**config.mk**
```make
export PLATFORM = asap7
export DESIGN_NAME = csr_bram_loader
export DESIGN_NICKNAME = d
export VERILOG_FILES = /design/src/rtl/csr_bram_loader.sv
export SDC_FILE = /design/constraint.sdc
export NUM_CORES = 1
export LEC_CHECK = 0
export BUFFER_PORTS_ARGS = -buffer_cell BUFx4_ASAP7_75t_R
export CORE_ASPECT_RATIO = 2
export CORE_UTILIZATION = 53
export CORNER = BC
export DETAILED_ROUTE_END_ITERATION = 16
export PLACE_DENSITY = 0.88
export SLEW_MARGIN = 20
export SYNTH_ARGS = -nofsm -noshare
export SYNTH_HDL_FRONTEND = slang
export SYNTH_SLANG_ARGS = --single-unit
export TNS_END_PERCENT = 5
```
**constraint.sdc**
```tcl
# times in ps, capacitances in fF
create_clock -name clk -period 210 [get_ports clk]
set_input_delay 10.5 -clock clk [delete_from_list [all_inputs] [get_ports clk]]
set_output_delay 10.5 -clock clk [all_outputs]
set_load 2 [all_outputs]
```
**src/rtl/csr_bram_loader.sv**
```systemverilog
// Byte-stream loader that assembles little-endian 32-bit words of a CSR NFA image
// and writes them to a BRAM write port. Optional trailing checksum: CSR_LOADER_CHECKSUM_EN.
module csr_bram_loader #(
    parameter int ADDR_W = 20,
    parameter int DATA_W = 32,
    parameter int DEPTH  = 9514
) (
    input  logic              clk,
    input  logic              reset,
    input  logic              start,
    input  logic [7:0]        in_byte,
    input  logic              in_valid,
    output logic              in_ready,
    output logic [ADDR_W-1:0] wr_addr,
    output logic [DATA_W-1:0] wr_data,
    output logic              wr_en,
    output logic              busy,
    output logic              done,
    output logic              error,
    output logic [1:0]        error_code,
    output logic [ADDR_W-1:0] words_written
);

    typedef enum logic [2:0] {
        ST_IDLE = 3'd0,
        ST_HDR  = 3'd1,
        ST_DATA = 3'd2,
`ifdef CSR_LOADER_CHECKSUM_EN
        ST_CSUM = 3'd3,
`endif
        ST_DONE = 3'd4,
        ST_ERR  = 3'd5
    } state_t;

    state_t              state_q, state_d;
    logic [1:0]          bcnt_q, bcnt_d;
    logic [23:0]         acc_q, acc_d;
    logic [ADDR_W-1:0]   len_q, len_d;
    logic [ADDR_W-1:0]   ww_q, ww_d;
    logic                wr_en_q, wr_en_d;
    logic [ADDR_W-1:0]   wr_addr_q, wr_addr_d;
    logic [DATA_W-1:0]   wr_data_q, wr_data_d;
    logic [1:0]          ecode_q, ecode_d;
`ifdef CSR_LOADER_CHECKSUM_EN
    logic [DATA_W-1:0]   sum_q, sum_d;
    logic                cchk_q, cchk_d;
    logic                cmatch_q, cmatch_d;
`endif

    logic                ready_c;
    logic                accept;
    logic                word_last;
    logic [DATA_W-1:0]   word;

    always_comb begin
        state_d   = state_q;
        bcnt_d    = bcnt_q;
        acc_d     = acc_q;
        len_d     = len_q;
        ww_d      = ww_q;
        wr_en_d   = 1'b0;
        wr_addr_d = wr_addr_q;
        wr_data_d = wr_data_q;
        ecode_d   = ecode_q;
`ifdef CSR_LOADER_CHECKSUM_EN
        sum_d     = sum_q;
        cchk_d    = cchk_q;
        cmatch_d  = cmatch_q;
`endif

        // Input is closed during the write cycle of the final word so DONE follows it.
        ready_c = 1'b0;
        case (state_q)
            ST_HDR:  ready_c = 1'b1;
            ST_DATA: ready_c = (ww_q != len_q);
`ifdef CSR_LOADER_CHECKSUM_EN
            ST_CSUM: ready_c = !cchk_q;
`endif
            default: ready_c = 1'b0;
        endcase

        accept    = in_valid && ready_c;
        word_last = (bcnt_q == 2'd3);
        word      = {in_byte, acc_q};

        if (accept) begin
            bcnt_d = bcnt_q + 2'd1;
            case (bcnt_q)
                2'd0:    acc_d[7:0]   = in_byte;
                2'd1:    acc_d[15:8]  = in_byte;
                2'd2:    acc_d[23:16] = in_byte;
                default: acc_d        = acc_q;
            endcase
        end

        case (state_q)
            ST_IDLE, ST_DONE, ST_ERR: begin
                if (start) begin
                    state_d = ST_HDR;
                    ww_d    = '0;
                    ecode_d = '0;
                    bcnt_d  = '0;
                    acc_d   = '0;
`ifdef CSR_LOADER_CHECKSUM_EN
                    sum_d   = '0;
                    cchk_d  = 1'b0;
`endif
                end
            end
            ST_HDR: begin
                if (accept && word_last) begin
                    if (word > 32'(DEPTH)) begin
                        state_d = ST_ERR;
                        ecode_d = 2'b01;
                    end else if (word == '0) begin
`ifdef CSR_LOADER_CHECKSUM_EN
                        state_d = ST_CSUM;
`else
                        state_d = ST_DONE;
`endif
                    end else begin
                        state_d = ST_DATA;
                        len_d   = word[ADDR_W-1:0];
                    end
                end
            end
            ST_DATA: begin
                if (ww_q == len_q) begin
`ifdef CSR_LOADER_CHECKSUM_EN
                    state_d = ST_CSUM;
`else
                    state_d = ST_DONE;
`endif
                end else if (accept && word_last) begin
                    wr_en_d   = 1'b1;
                    wr_addr_d = ww_q;
                    wr_data_d = word;
                    ww_d      = ww_q + 1'b1;
`ifdef CSR_LOADER_CHECKSUM_EN
                    sum_d     = sum_q + word;
`endif
                end
            end
`ifdef CSR_LOADER_CHECKSUM_EN
            ST_CSUM: begin
                // Compare is registered so done/error appear two cycles after the last byte.
                if (cchk_q) begin
                    cchk_d = 1'b0;
                    if (cmatch_q) begin
                        state_d = ST_DONE;
                    end else begin
                        state_d = ST_ERR;
                        ecode_d = 2'b10;
                    end
                end else if (accept && word_last) begin
                    cchk_d   = 1'b1;
                    cmatch_d = (word == sum_q);
                end
            end
`endif
            default: state_d = ST_IDLE;
        endcase
    end

    always_ff @(posedge clk or posedge reset) begin
        if (reset) begin
            state_q   <= ST_IDLE;
            bcnt_q    <= '0;
            acc_q     <= '0;
            len_q     <= '0;
            ww_q      <= '0;
            wr_en_q   <= 1'b0;
            wr_addr_q <= '0;
            wr_data_q <= '0;
            ecode_q   <= '0;
`ifdef CSR_LOADER_CHECKSUM_EN
            sum_q     <= '0;
            cchk_q    <= 1'b0;
            cmatch_q  <= 1'b0;
`endif
        end else begin
            state_q   <= state_d;
            bcnt_q    <= bcnt_d;
            acc_q     <= acc_d;
            len_q     <= len_d;
            ww_q      <= ww_d;
            wr_en_q   <= wr_en_d;
            wr_addr_q <= wr_addr_d;
            wr_data_q <= wr_data_d;
            ecode_q   <= ecode_d;
`ifdef CSR_LOADER_CHECKSUM_EN
            sum_q     <= sum_d;
            cchk_q    <= cchk_d;
            cmatch_q  <= cmatch_d;
`endif
        end
    end

    assign in_ready      = ready_c;
    assign wr_en         = wr_en_q;
    assign wr_addr       = wr_addr_q;
    assign wr_data       = wr_data_q;
    assign busy          = (state_q == ST_HDR) || (state_q == ST_DATA)
`ifdef CSR_LOADER_CHECKSUM_EN
                           || (state_q == ST_CSUM)
`endif
                           ;
    assign done          = (state_q == ST_DONE);
    assign error         = (state_q == ST_ERR);
    assign error_code    = ecode_q;
    assign words_written = ww_q;

endmodule
```
# Word-level counts from Yosys, hierarchy flattened
# Cells that the tools add are included.
# totals
regBits	124
out_inout_bits	79
word_cells	71
# op_classes
n_addsub	2
n_lt_le_gt_ge	1
eq_ne	15
n_mux	27
bitwise	3
reduce_logical	14
# ops
op	count
2-to-1 mux 24 bit	3
2-to-1 mux 20 bit	3
case mux 20 bit (2 select lines)	1
> comparator 32 x 14 -> 1 bit (second input constant)	1
logical NOT 32 bit	1
2-to-1 mux 8 bit	3
adder 20 x 1 -> 20 bit (second input constant)	1
equality test 20 bit	1
inequality test 20 bit	1
2-to-1 mux 3 bit	5
2-to-1 mux 2 bit	6
inequality test 2 bit (second input constant)	6
AND reduction 4 bit	3
case mux 3 bit (3 select lines)	1
equality test 3 bit (second input constant)	2
AND reduction 3 bit	2
equality test 2 bit (second input constant)	2
case mux 2 bit (2 select lines)	1
nonzero test 2 bit	2
equality test 3 x 1 -> 1 bit (second input constant)	1
equality test 3 x 2 -> 1 bit (second input constant)	1
logical NOT 3 bit	1
2-to-1 mux 1 bit	3
NOT 1 bit	3
other kinds (7)	8

# Depth between registers and ports, before layout
# Gate-level depths: netlist (run 1).
# logic_depth
word_depth	7
ltp_mapped	9
ltp_nobuf	7

# Worst setup path after synthesis (run 1)
# No wires, ideal clock.
# synth_timing
kind	register -> register
from	register ww_q[5], in the netlist words_written[5]
to	register ww_q[9], in the netlist words_written[9]
arrival_time_ps	208.7
path_slack_ps	-14.3
path_stages_with_launch	8
path_buffers	1
period_less_slack_ps	224.3
path_cell_list	DFFASRHQNx1 XNOR2x2 AND4x1 AND3x4 AO21x1 BUFx2 OR4x1 AOI22x1
# synth_between
elab_chain_cells	6
elab_cells_between_ends	12
# synth_lines
element	line	source
start: declaration	39	logic [ADDR_W-1:0] ww_q, ww_d;
start signal: assignment	186	ww_q <= ww_d;
branches (longest 6 deep; another with adder 20 x 1 -> 20 bit)	--	
# Several ways; the timed one is not identified. The select of a mux whose other input is x is not followed.
# A chain may end at the register's enable or synchronous reset.

# Worst setup path in the final report (run 1)
# layout_timing
from	register ww_q[5], in the netlist words_written[5]
to	output in_ready
# layout_between
elab_chain_cells	2
# layout_lines
element	line	source
inequality test 20 bit	75	ST_DATA: ready_c = (ww_q != len_q);
case mux 1 bit (2 select lines)	73	case (state_q)
end: declaration	13	output logic in_ready,
# No other way between the ends.

==> flow_summary.toml, run 1 <==
[run_status]
outcome = "complete, but fails checks"
failed_checks = "setup timing"

[clocking]
path_clk_slew_ps = 11
cts_tree = "done"
cts_buffer_depth = 2
cts_root_buffer = "BUFx4"
clk_latency_ps = 63
numCtsBuffers = 17
h-tree-depth = 4
clkSinkCount = 123

[detailed_routing]
vias_per_cell = 6.73
wire_per_inst_um = 2.09
wl_mm = 2.28
drtPass1Iterations = 4
post-route-drc-count = 0
wl_m2_um = 628
highest_layer = "M5"
drtIter0Drc = 211
wl_m3_mm = 1.35
num_vias = 7333
m4WireLength_um = 205
ant_nets = 0

[timing]
slew_violations = 0
hold_viol_final = 0
fin_tns_setup_ps = -2278
finalClockSkew_ps = 5.32
rsz0062_at_grt = "true"
setup_ws_ps = -39.6
max_clock_freq_mhz = 4010
fin_crit_sh_pct = 119
fin_crit_ps = 250
relSlewSlack_pct = 67.8
setup_viol = 104
worstMarginPinSlew_ps = 103

[placement]
place_congestion = 0.647
port_buffers = 89
post-place-ws_ps = -16.6
placed_area_sq_um = 117
hpwlAfterDp_mm = 1.65

[grt]
overflow = 0
grt_pass1_wl_mm = 3.53
grt_max_degree = 38
grt_pass1_vias = 6810
grt_usage_pct = 11.7

[finish]
layout-drive-gt1-share_pct = 38.2
fin_area_sq_um = 126
antenna_cells_inserted = 0
finalCoreUtilization_pct = 72.6
nNetsFinal = 951
area_delta_synth_final_pct = 34.4

[yosys]
ys_seq_area_share_pct = 49.6
yosys.area.top_type = "DFFASRHQNx1"
yosys_warnings = 1
synth_area_per_cell_sq_um = 0.149
synth_top_cell_area_share_pct = 49.6
yosysUniqueCellTypes = 37
syn_area_sq_um = 94.1
syn_inst = 630
postSynthRegisterBits = 123
synth.top_cells.by_area = "DFFASRHQNx1 50%, AOI21x1 5.3%, OR3x1 4.8%, INVx1 4.1%, AND3x1 4.1%"

[setup_path]
cp.arrival_ps = 239
ff2ff_path_depth = 9
cp_max_fo = 3
critPathRequiredTime_ps = 200
worstSetupEndpointType = "primary output"
critPathLaunch = "words_written[5]"
start_kind = "register"
crit_type = "reg2out"
r2r-start = "words_written[5]"

[job]
cap_violations = 0

[die]
die_y_um = 20.8
initial_core_util_pct = 54.1
design.core.area_sq_um = 174
dieArea_sq_um = 238
die_width_um = 11.4
ios = 91
row_count = 69

[power]
power_frac_comb_pct = 32.8
p_per_area_mw_per_mm2 = 22900
clockPowerShare_pct = 35.2
ir_drop_mv = 8.63
swShare_pct = 33.3
power.internal_mw = 1.93
seqPwrFrac_pct = 32.0
p_leak_nw = 81.8
switchingPower_mw = 0.965
p_total_mw = 2.90

[min_path]
hold_path.class = "in2reg"
min_from = "start"
min_path_cells = 4
==> final timing paths <==
path                                     to  slack [ps]
worst max register to register   state_q[2]         -37
worst min-delay path             state_q[0]           3
worst max-delay path               in_ready         -40
worst min register to register   wr_data[7]          39
max in group asynchronous       wr_data[19]         153
min in group asynchronous         len_q[14]          10
==> flip-flops by register name, indices dropped and copies added, names as in the netlist, 2 cells and up <==
register / flops
bcnt_q: 2
wr_data: 32
wr_addr: 20
state_q: 3
len_q: 20
acc_q: 24
words_written: 20
==> critical path, stage by stage (launching register included) <==
cell         delay, ps
DFFASRHQNx1         54
XNOR2x2             26
AND4x1              24
AND3x4              22
AO21x2              18
BUFx6f              14
NAND2x2              6
BUFx6f              12
==> power groups by stage <==
stage | registers (mW) | logic [mW] | clock network [mW]
floorplan | 0.974 | 0.606 | 0
global placement | 0.940 | 0.889 | 0
detailed placement | 0.941 | 0.899 | 0
CTS | 0.928 | 0.933 | 1.02
global route | 0.933 | 0.980 | 1.05
finish | 0.929 | 0.951 | 1.02
==> cell type report <==
type | instances | area, sq um
Clock buffer | 24 | 4.62
Clock inverter | 8 | 0.656
Fill cell | 748 | 47.6
Inverter | 90 | 4.01
Multi-Input combinational cell | 372 | 39.6
Sequential cell | 123 | 46.6
Tap cell | 138 | 4.02
Tie cell | 124 | 5.42
Timing Repair Buffer | 211 | 21.5
==> metal layers <==
| layer | vias up | GRT usage (%) |
|---|---|---|
| M1 | 2619 | - |
| M2 | 4062 | 21.2 |
| M3 | 552 | 28.2 |
| M4 | 100 | 2.50 |
| M5 | 0 | 4.14 |
| M6 | 0 | 0 |
| M7 | - | 0 |
==> per-stage QoR <==
stage / hold slack, ps / instances
after floorplan: 19.4 / 752
after global placement: 31.9 / 1025
after detailed placement: 32.2 / 1025
after CTS: 0.555 / 1083
after global routing: 0.976 / 1090
final: 2.85 / 1090
==> layout by cell type (no fill, tap or decap), types with 19 or more instances in the layout <==
cell type	count
TIEHIx1	123
DFFASRHQNx1	123
BUFx4	87
AOI21x1	43
OR3x1	52
AND3x1	43
XNOR2x2	19
OA21x2	32
BUFx3	77
BUFx2	23
OA211x2	29
BUFx6f	21
NAND2x1	34
INVx1	87
==> cells by family (layout without fill, tap and decap cells) <==
logic type             after synthesis  count (layout)  synth area share (%)
AO/OA/AOI/OAI                      145             145                  18.1
XOR/XNOR                            22              22                  3.80
buffers and inverters              133             333                  8.57
flip-flops                         123             123                  49.6
other                                2             124                0.0930
AND/OR/NAND/NOR                    205             205                  19.8
==> Yosys cell counts <==
master,n
TIELOx1,1
BUFx3,7
INVx2,1
AND5x1,1
AND3x4,1
OA31x2,1
NAND3x1,1
NAND2x2,1
INVx1,89
OA211x2,29
TIEHIx1,1
DFFASRHQNx1,123
AOI22x1,4
XNOR2x1,3
OR4x1,9
AND4x1,13
NOR2x1,16
AO21x1,11
XNOR2x2,19
AO211x2,1
NAND2x1,36
AO221x1,5
AOI21x1,43
AO32x1,2
OR3x2,1
OAI22x1,8
OR3x1,52
BUFx6f,12
OA21x2,32
OR5x1,4
OAI21x1,6
AO31x2,1
BUFx2,24
AND3x1,44
AND2x2,18
OR2x2,8
AOI211x1,2
==> what timing repair did <==
action	in CTS	in global routing
gates cloned	2	1
resized for setup	29	9
endpoints found under the hold margin	65	4
setup buffers	5	4
hold buffers	19	2
endpoints found under the setup margin	103	114
pin swaps	14	23
Power figures use the tool's default switching activity.
==> inputs of run 2 (changes only) <==
--- a/config.mk
+++ b/config.mk
@@ -10,9 +10,11 @@
 export CORE_UTILIZATION = 53
 export CORNER = BC
 export DETAILED_ROUTE_END_ITERATION = 16
+export GPL_ROUTABILITY_DRIVEN = 0
 export PLACE_DENSITY = 0.88
+export SKIP_CTS_REPAIR_TIMING = 1
 export SLEW_MARGIN = 20
 export SYNTH_ARGS = -nofsm -noshare
 export SYNTH_HDL_FRONTEND = slang
 export SYNTH_SLANG_ARGS = --single-unit
-export TNS_END_PERCENT = 5
+export TNS_END_PERCENT = 10
==> run 2 against run 1 <==
Compared with the run above: the run still ends with setup timing unresolved; worst hold slack got worse by 0.30 ps; sequential share of layout area up 0.11 points; via count rose by 0.16%; cell area shrank 0.30%; clock-buffer cell count unchanged; register-to-register slack improved by 2 ps; cell count barely moved; sequential power about the same; sequential cell count did not move; maximum frequency shrank 4.7%; first-iteration DRC count increased by 19%; wire length up 0.31%; critical path type unchanged; critical endpoint unchanged; largest cell class unchanged; largest power group unchanged.
==> flow_summary.toml, run 2 (synthesis gave the netlist of run 1 again) <==
[min_path]
min_path_cells = 4
hold_path.class = "in2reg"
min_to = "state_q[0]"
min_from = "start"

[grt]
grt_pass1_wl_mm = 3.39
overflow = 0
grt_pass1_vias = 6646
grt_usage_pct = 11.2
grt_max_degree = 38

[power]
swShare_pct = 33.2
switchingPower_mw = 0.960
clockPowerShare_pct = 35.2
ir_drop_mv = 8.47
seqPwrFrac_pct = 32.1
power_frac_comb_pct = 32.6
power.internal_mw = 1.93
p_per_area_mw_per_mm2 = 22900
p_leak_nw = 81.3

[detailed_routing]
drtPass1Iterations = 4
ant_nets = 0
wire_per_inst_um = 2.10
post-route-drc-count = 0
num_vias = 7345
wl_mm = 2.29
drtIter0Drc = 252
vias_per_cell = 6.74

[setup_path]
start_kind = "register"
r2r-start = "words_written[5]"
reg2reg_slack_ps = -35
cp.arrival_ps = 251
critPathRequiredTime_ps = 200
rr_endpoint = "wr_data[26]"
worstSetupEndpointType = "primary output"
ff2ff_path_depth = 9
crit_type = "reg2out"
cp_max_fo = 4

[clocking]
clkSinkCount = 123
cts_buffer_depth = 2
path_clk_slew_ps = 11
cts_root_buffer = "BUFx4"
cts_tree = "done"
h-tree-depth = 4
numCtsBuffers = 17
clk_latency_ps = 65

[placement]
hpwlAfterDp_mm = 1.65
placed_area_sq_um = 117
place_inst = 1025
port_buffers = 89

[finish]
final_cells = 1089
largest_reg_flops = 32
fin_area_sq_um = 126
area_delta_synth_final_pct = 34.0
layout_common_cells = "123 x DFFASRHQNx1, 123 x TIEHIx1, 88 x BUFx4"
fillers = 773
nNetsFinal = 950
antenna_cells_inserted = 0
multi_input_area_sq_um = 39.5
layout-drive-gt1-share_pct = 38.2
final-seq-area_sq_um = 46.6

[timing]
fin_tns_setup_ps = -2379
worstMarginPinSlew_ps = 101
hold_ws_ps = 2.55
max_clock_freq_mhz = 3820
hold_viol_final = 0
rsz0062_at_grt = "true"
setup_viol = 104
fin_crit_sh_pct = 125
slew_violations = 0
setup_ws_ps = -51.8
relSlewSlack_pct = 68.5
finalClockSkew_ps = 6.37
fin_crit_ps = 262

[die]
ios = 91
design.core.area_sq_um = 174
initial_core_util_pct = 54.1
die_width_um = 11.4
row_count = 69
dieArea_sq_um = 238
die_y_um = 20.8

[run_status]
outcome = "complete, but fails checks"
failed_checks = "setup timing"

[job]
cap_violations = 0
## run 2: cell count changes in the layout (fill, tap and decap cells not counted)
cell	change
BUFx4	+1
BUFx3	+1
AND3x2	+1
AND3x1	-1
BUFx4f	-1
NAND2x1	+1
NAND2x2	-1
BUFx6f	-1
BUFx12f	-1
## run 2: metrics by stage
step / total power [mW] / setup slack [ps] / util [%]
after global placement: 1.83 / -16.7 / 67.3
final: 2.89 / -51.8 / 72.4
after floorplan: 1.58 / -14.3 / -
after CTS: 2.85 / -72.4 / 70.3
after detailed placement: 1.84 / -16.6 / 67.3
after global routing: 2.95 / -54.6 / 72.4
## run 2: routing by layer
metal	global-route usage [%]	wire length, um
M6	0	0
M7	0	0
M5	3.80	88
M3	26.9	1370
M4	2.60	208
M2	20.5	625
## run 2: worst max-delay path by stage
stage	end	depth (start not counted)	from
detailed placement	words_written[19]	7	words_written[5]
finish	in_ready	7	words_written[5]
CTS	in_ready	7	words_written[5]
floorplan	words_written[9]	7	words_written[5]
global placement	wr_data[30]	8	words_written[5]
global route	in_ready	7	words_written[7]
## run 2: area by class of cell
type	instances	area share, %
clock buffers	24	3.67
clock inverters	8	0.521
inverters	90	3.18
multi-input cells	372	31.4
flip-flops and latches	123	37.0
well taps	138	3.19
tie cells	124	4.30
repair buffers	210	16.8
## run 2: worst max-delay path, cell delays in order, from the launching register on
cell	delay, ps
DFFASRHQNx1	54
XNOR2x2	27
AND4x1	24
AND3x4	23
AO21x2	22
BUFx6f	16
NAND2x2	6
BUFx6f	12
## run 2: power by group through the flow
stage               clock [mW]  combinational, mW  sequential (mW)
floorplan                    0              0.606            0.974
global placement             0              0.889            0.940
detailed placement           0              0.899            0.941
CTS                       1.02              0.907            0.928
global route              1.05              0.973            0.934
finish                    1.02              0.944            0.929
==> inputs of run 3 (changes only) <==
--- a/config.mk
+++ b/config.mk
@@ -9,8 +9,10 @@
 export CORE_ASPECT_RATIO = 2
 export CORE_UTILIZATION = 53
 export CORNER = BC
+export CTS_CLUSTER_SIZE = 28
 export DETAILED_ROUTE_END_ITERATION = 16
 export GPL_ROUTABILITY_DRIVEN = 0
+export GPL_TIMING_DRIVEN = 0
 export PLACE_DENSITY = 0.88
 export SKIP_CTS_REPAIR_TIMING = 1
 export SLEW_MARGIN = 20
==> run 3 against run 2 <==
Compared with the run above: the run still ends with setup timing unresolved; cell area fell by 0.83%; sequential cell count unchanged; register-to-register slack got worse by 18 ps; sequential share of layout area grew 0.31 points; combinational power down 13%; critical endpoint is now state_q[2].
==> flow_summary.toml, run 3 (synthesis gave the netlist of run 1 again) <==
[setup_path]
start_kind = "register"
path_buf_inv = 5
cpLargestDelayFamily = "simple AND/OR/NAND/NOR gates"
reg2reg_slack_ps = -53
crit_type = "reg2reg"
r2r-start = "words_written[5]"
ff2ff_path_depth = 11
critPathLaunch = "words_written[5]"
rr_endpoint = "state_q[2]"
cp_max_fo = 10
crit_slowest_cell = "DFFASRHQNx1"
cp.arrival_ps = 309
worstSetupEndpointType = "register"
cp_cell_sequence = "BUFx6f > XNOR2x2 > AND4x1 > AND3x4 > BUFx3 > BUFx3 > AOI21x1 > BUFx6f > BUFx12f > OR3x1 > NAND3x1"
max_stage_delay_ps = 42
critPathRequiredTime_ps = 256

[timing]
relSlewSlack_pct = 63.4
setup_ws_ps = -52.7
rsz0062_at_grt = "true"
setup_viol = 114
slew_violations = 0
worstMarginPinSlew_ps = 117
fin_crit_sh_pct = 125
finalClockSkew_ps = 4.13
fin_crit_ps = 263
hold_viol_final = 0
hold_ws_ps = 4.07
max_clock_freq_mhz = 3810
fin_tns_setup_ps = -3690

[die]
die_y_um = 20.8
design.core.area_sq_um = 174
dieArea_sq_um = 238
ios = 91
die_width_um = 11.4
row_count = 69
initial_core_util_pct = 54.1

[run_status]
outcome = "complete, but fails checks"
failed_checks = "setup timing"

[power]
p_leak_nw = 79.7
ir_drop_mv = 8.19
p_per_area_mw_per_mm2 = 22700

[finish]
layout_common_cells = "123 x DFFASRHQNx1, 123 x TIEHIx1, 89 x BUFx4"
fillers = 792
finalCoreUtilization_pct = 71.8
nNetsFinal = 932
fin_area_sq_um = 125
area_delta_synth_final_pct = 32.9
layout-drive-gt1-share_pct = 37.3
antenna_cells_inserted = 0
largest_reg_flops = 32

[placement]
hpwlAfterDp_mm = 1.64
post-place-ws_ps = -41.5
port_buffers = 89
placed_area_sq_um = 113

[detailed_routing]
wl_m3_mm = 1.36
drtPass1Iterations = 4
ant_nets = 0
m4WireLength_um = 186
wl_mm = 2.33
vias_per_cell = 6.79
wire_per_inst_um = 2.17
post-route-drc-count = 0
num_vias = 7268
drtIter0Drc = 167
wl_m2_um = 646

[job]
cap_violations = 0

[min_path]
min_from = "start"
min_path_cells = 4
min_to = "state_q[0]"
hold_path.class = "in2reg"

[clocking]
clkSinkCount = 123
cts_root_buffer = "BUFx4"
clk_latency_ps = 63
h-tree-depth = 4
numCtsBuffers = 17
path_clk_slew_ps = 12
cts_buffer_depth = 2
cts_tree = "done"

[grt]
grt_max_degree = 45
grt_pass1_vias = 6521
overflow = 0
grt_pass1_wl_mm = 3.32
grt_usage_pct = 11.0
-- run 3: cell count changes in the layout (fill, tap and decap cells not counted), moves of 4 or more --
cell,before,now
INVx3,6,2
BUFx2,23,43
BUFx3,78,35
INVx5,1,7
-- run 3: stage by stage --
step / std cells / power, mW
after global placement: 979 / 1.72
after global routing: 1071 / 2.89
after floorplan: 752 / 1.58
after CTS: 1013 / 2.74
final: 1071 / 2.83
after detailed placement: 981 / 1.74
-- run 3: worst max path at each step --
stage | end | slack, ps | depth (start not counted)
finish | state_q[2] | -53 | 11
CTS | in_ready | -97 | 7
floorplan | words_written[9] | -14 | 7
detailed placement | words_written[9] | -41 | 7
global placement | words_written[9] | -41 | 7
global route | in_ready | -56 | 7
-- run 3: layout make-up --
class,count,area [sq um],area share [%]
multi-input combinational,372,39.6,31.7
tie,124,5.42,4.34
timing repair buffer,149,14.7,11.7
clock buffer,22,4.32,3.45
buffer,43,5.31,4.25
clock inverter,10,0.962,0.770
tap,138,4.02,3.22
sequential,123,46.6,37.3
inverter,90,4.05,3.24
-- run 3: routing by layer --
metal	GRT usage (%)	up-vias	part of all wire, %
M7	0	-	0.043
M1	-	2580	-
M4	2.46	125	8.0
M5	4.09	2	5.5
M6	0	2	0
M3	26.6	555	59
M2	19.9	4004	28
-- run 3: report_power, final --
part | switching [mW] | internal (mW) | total (mW) | leakage, nW
clock network | 0.409 | 0.605 | 1.01 | 4.84
logic | 0.391 | 0.429 | 0.819 | 61.0
registers | 0.175 | 0.822 | 0.997 | 13.9
total | 0.975 | 1.86 | 2.83 | 79.7
-- run 3: worst reg2reg max path, stage delays in order (launching register included) --
cell         delay, ps
DFFASRHQNx1         42
BUFx6f              18
XNOR2x2             24
AND4x1              23
AND3x4              23
BUFx3               14
BUFx3               12
AOI21x1             16
BUFx6f              20
BUFx12f             15
OR3x1               24
NAND3x1             15
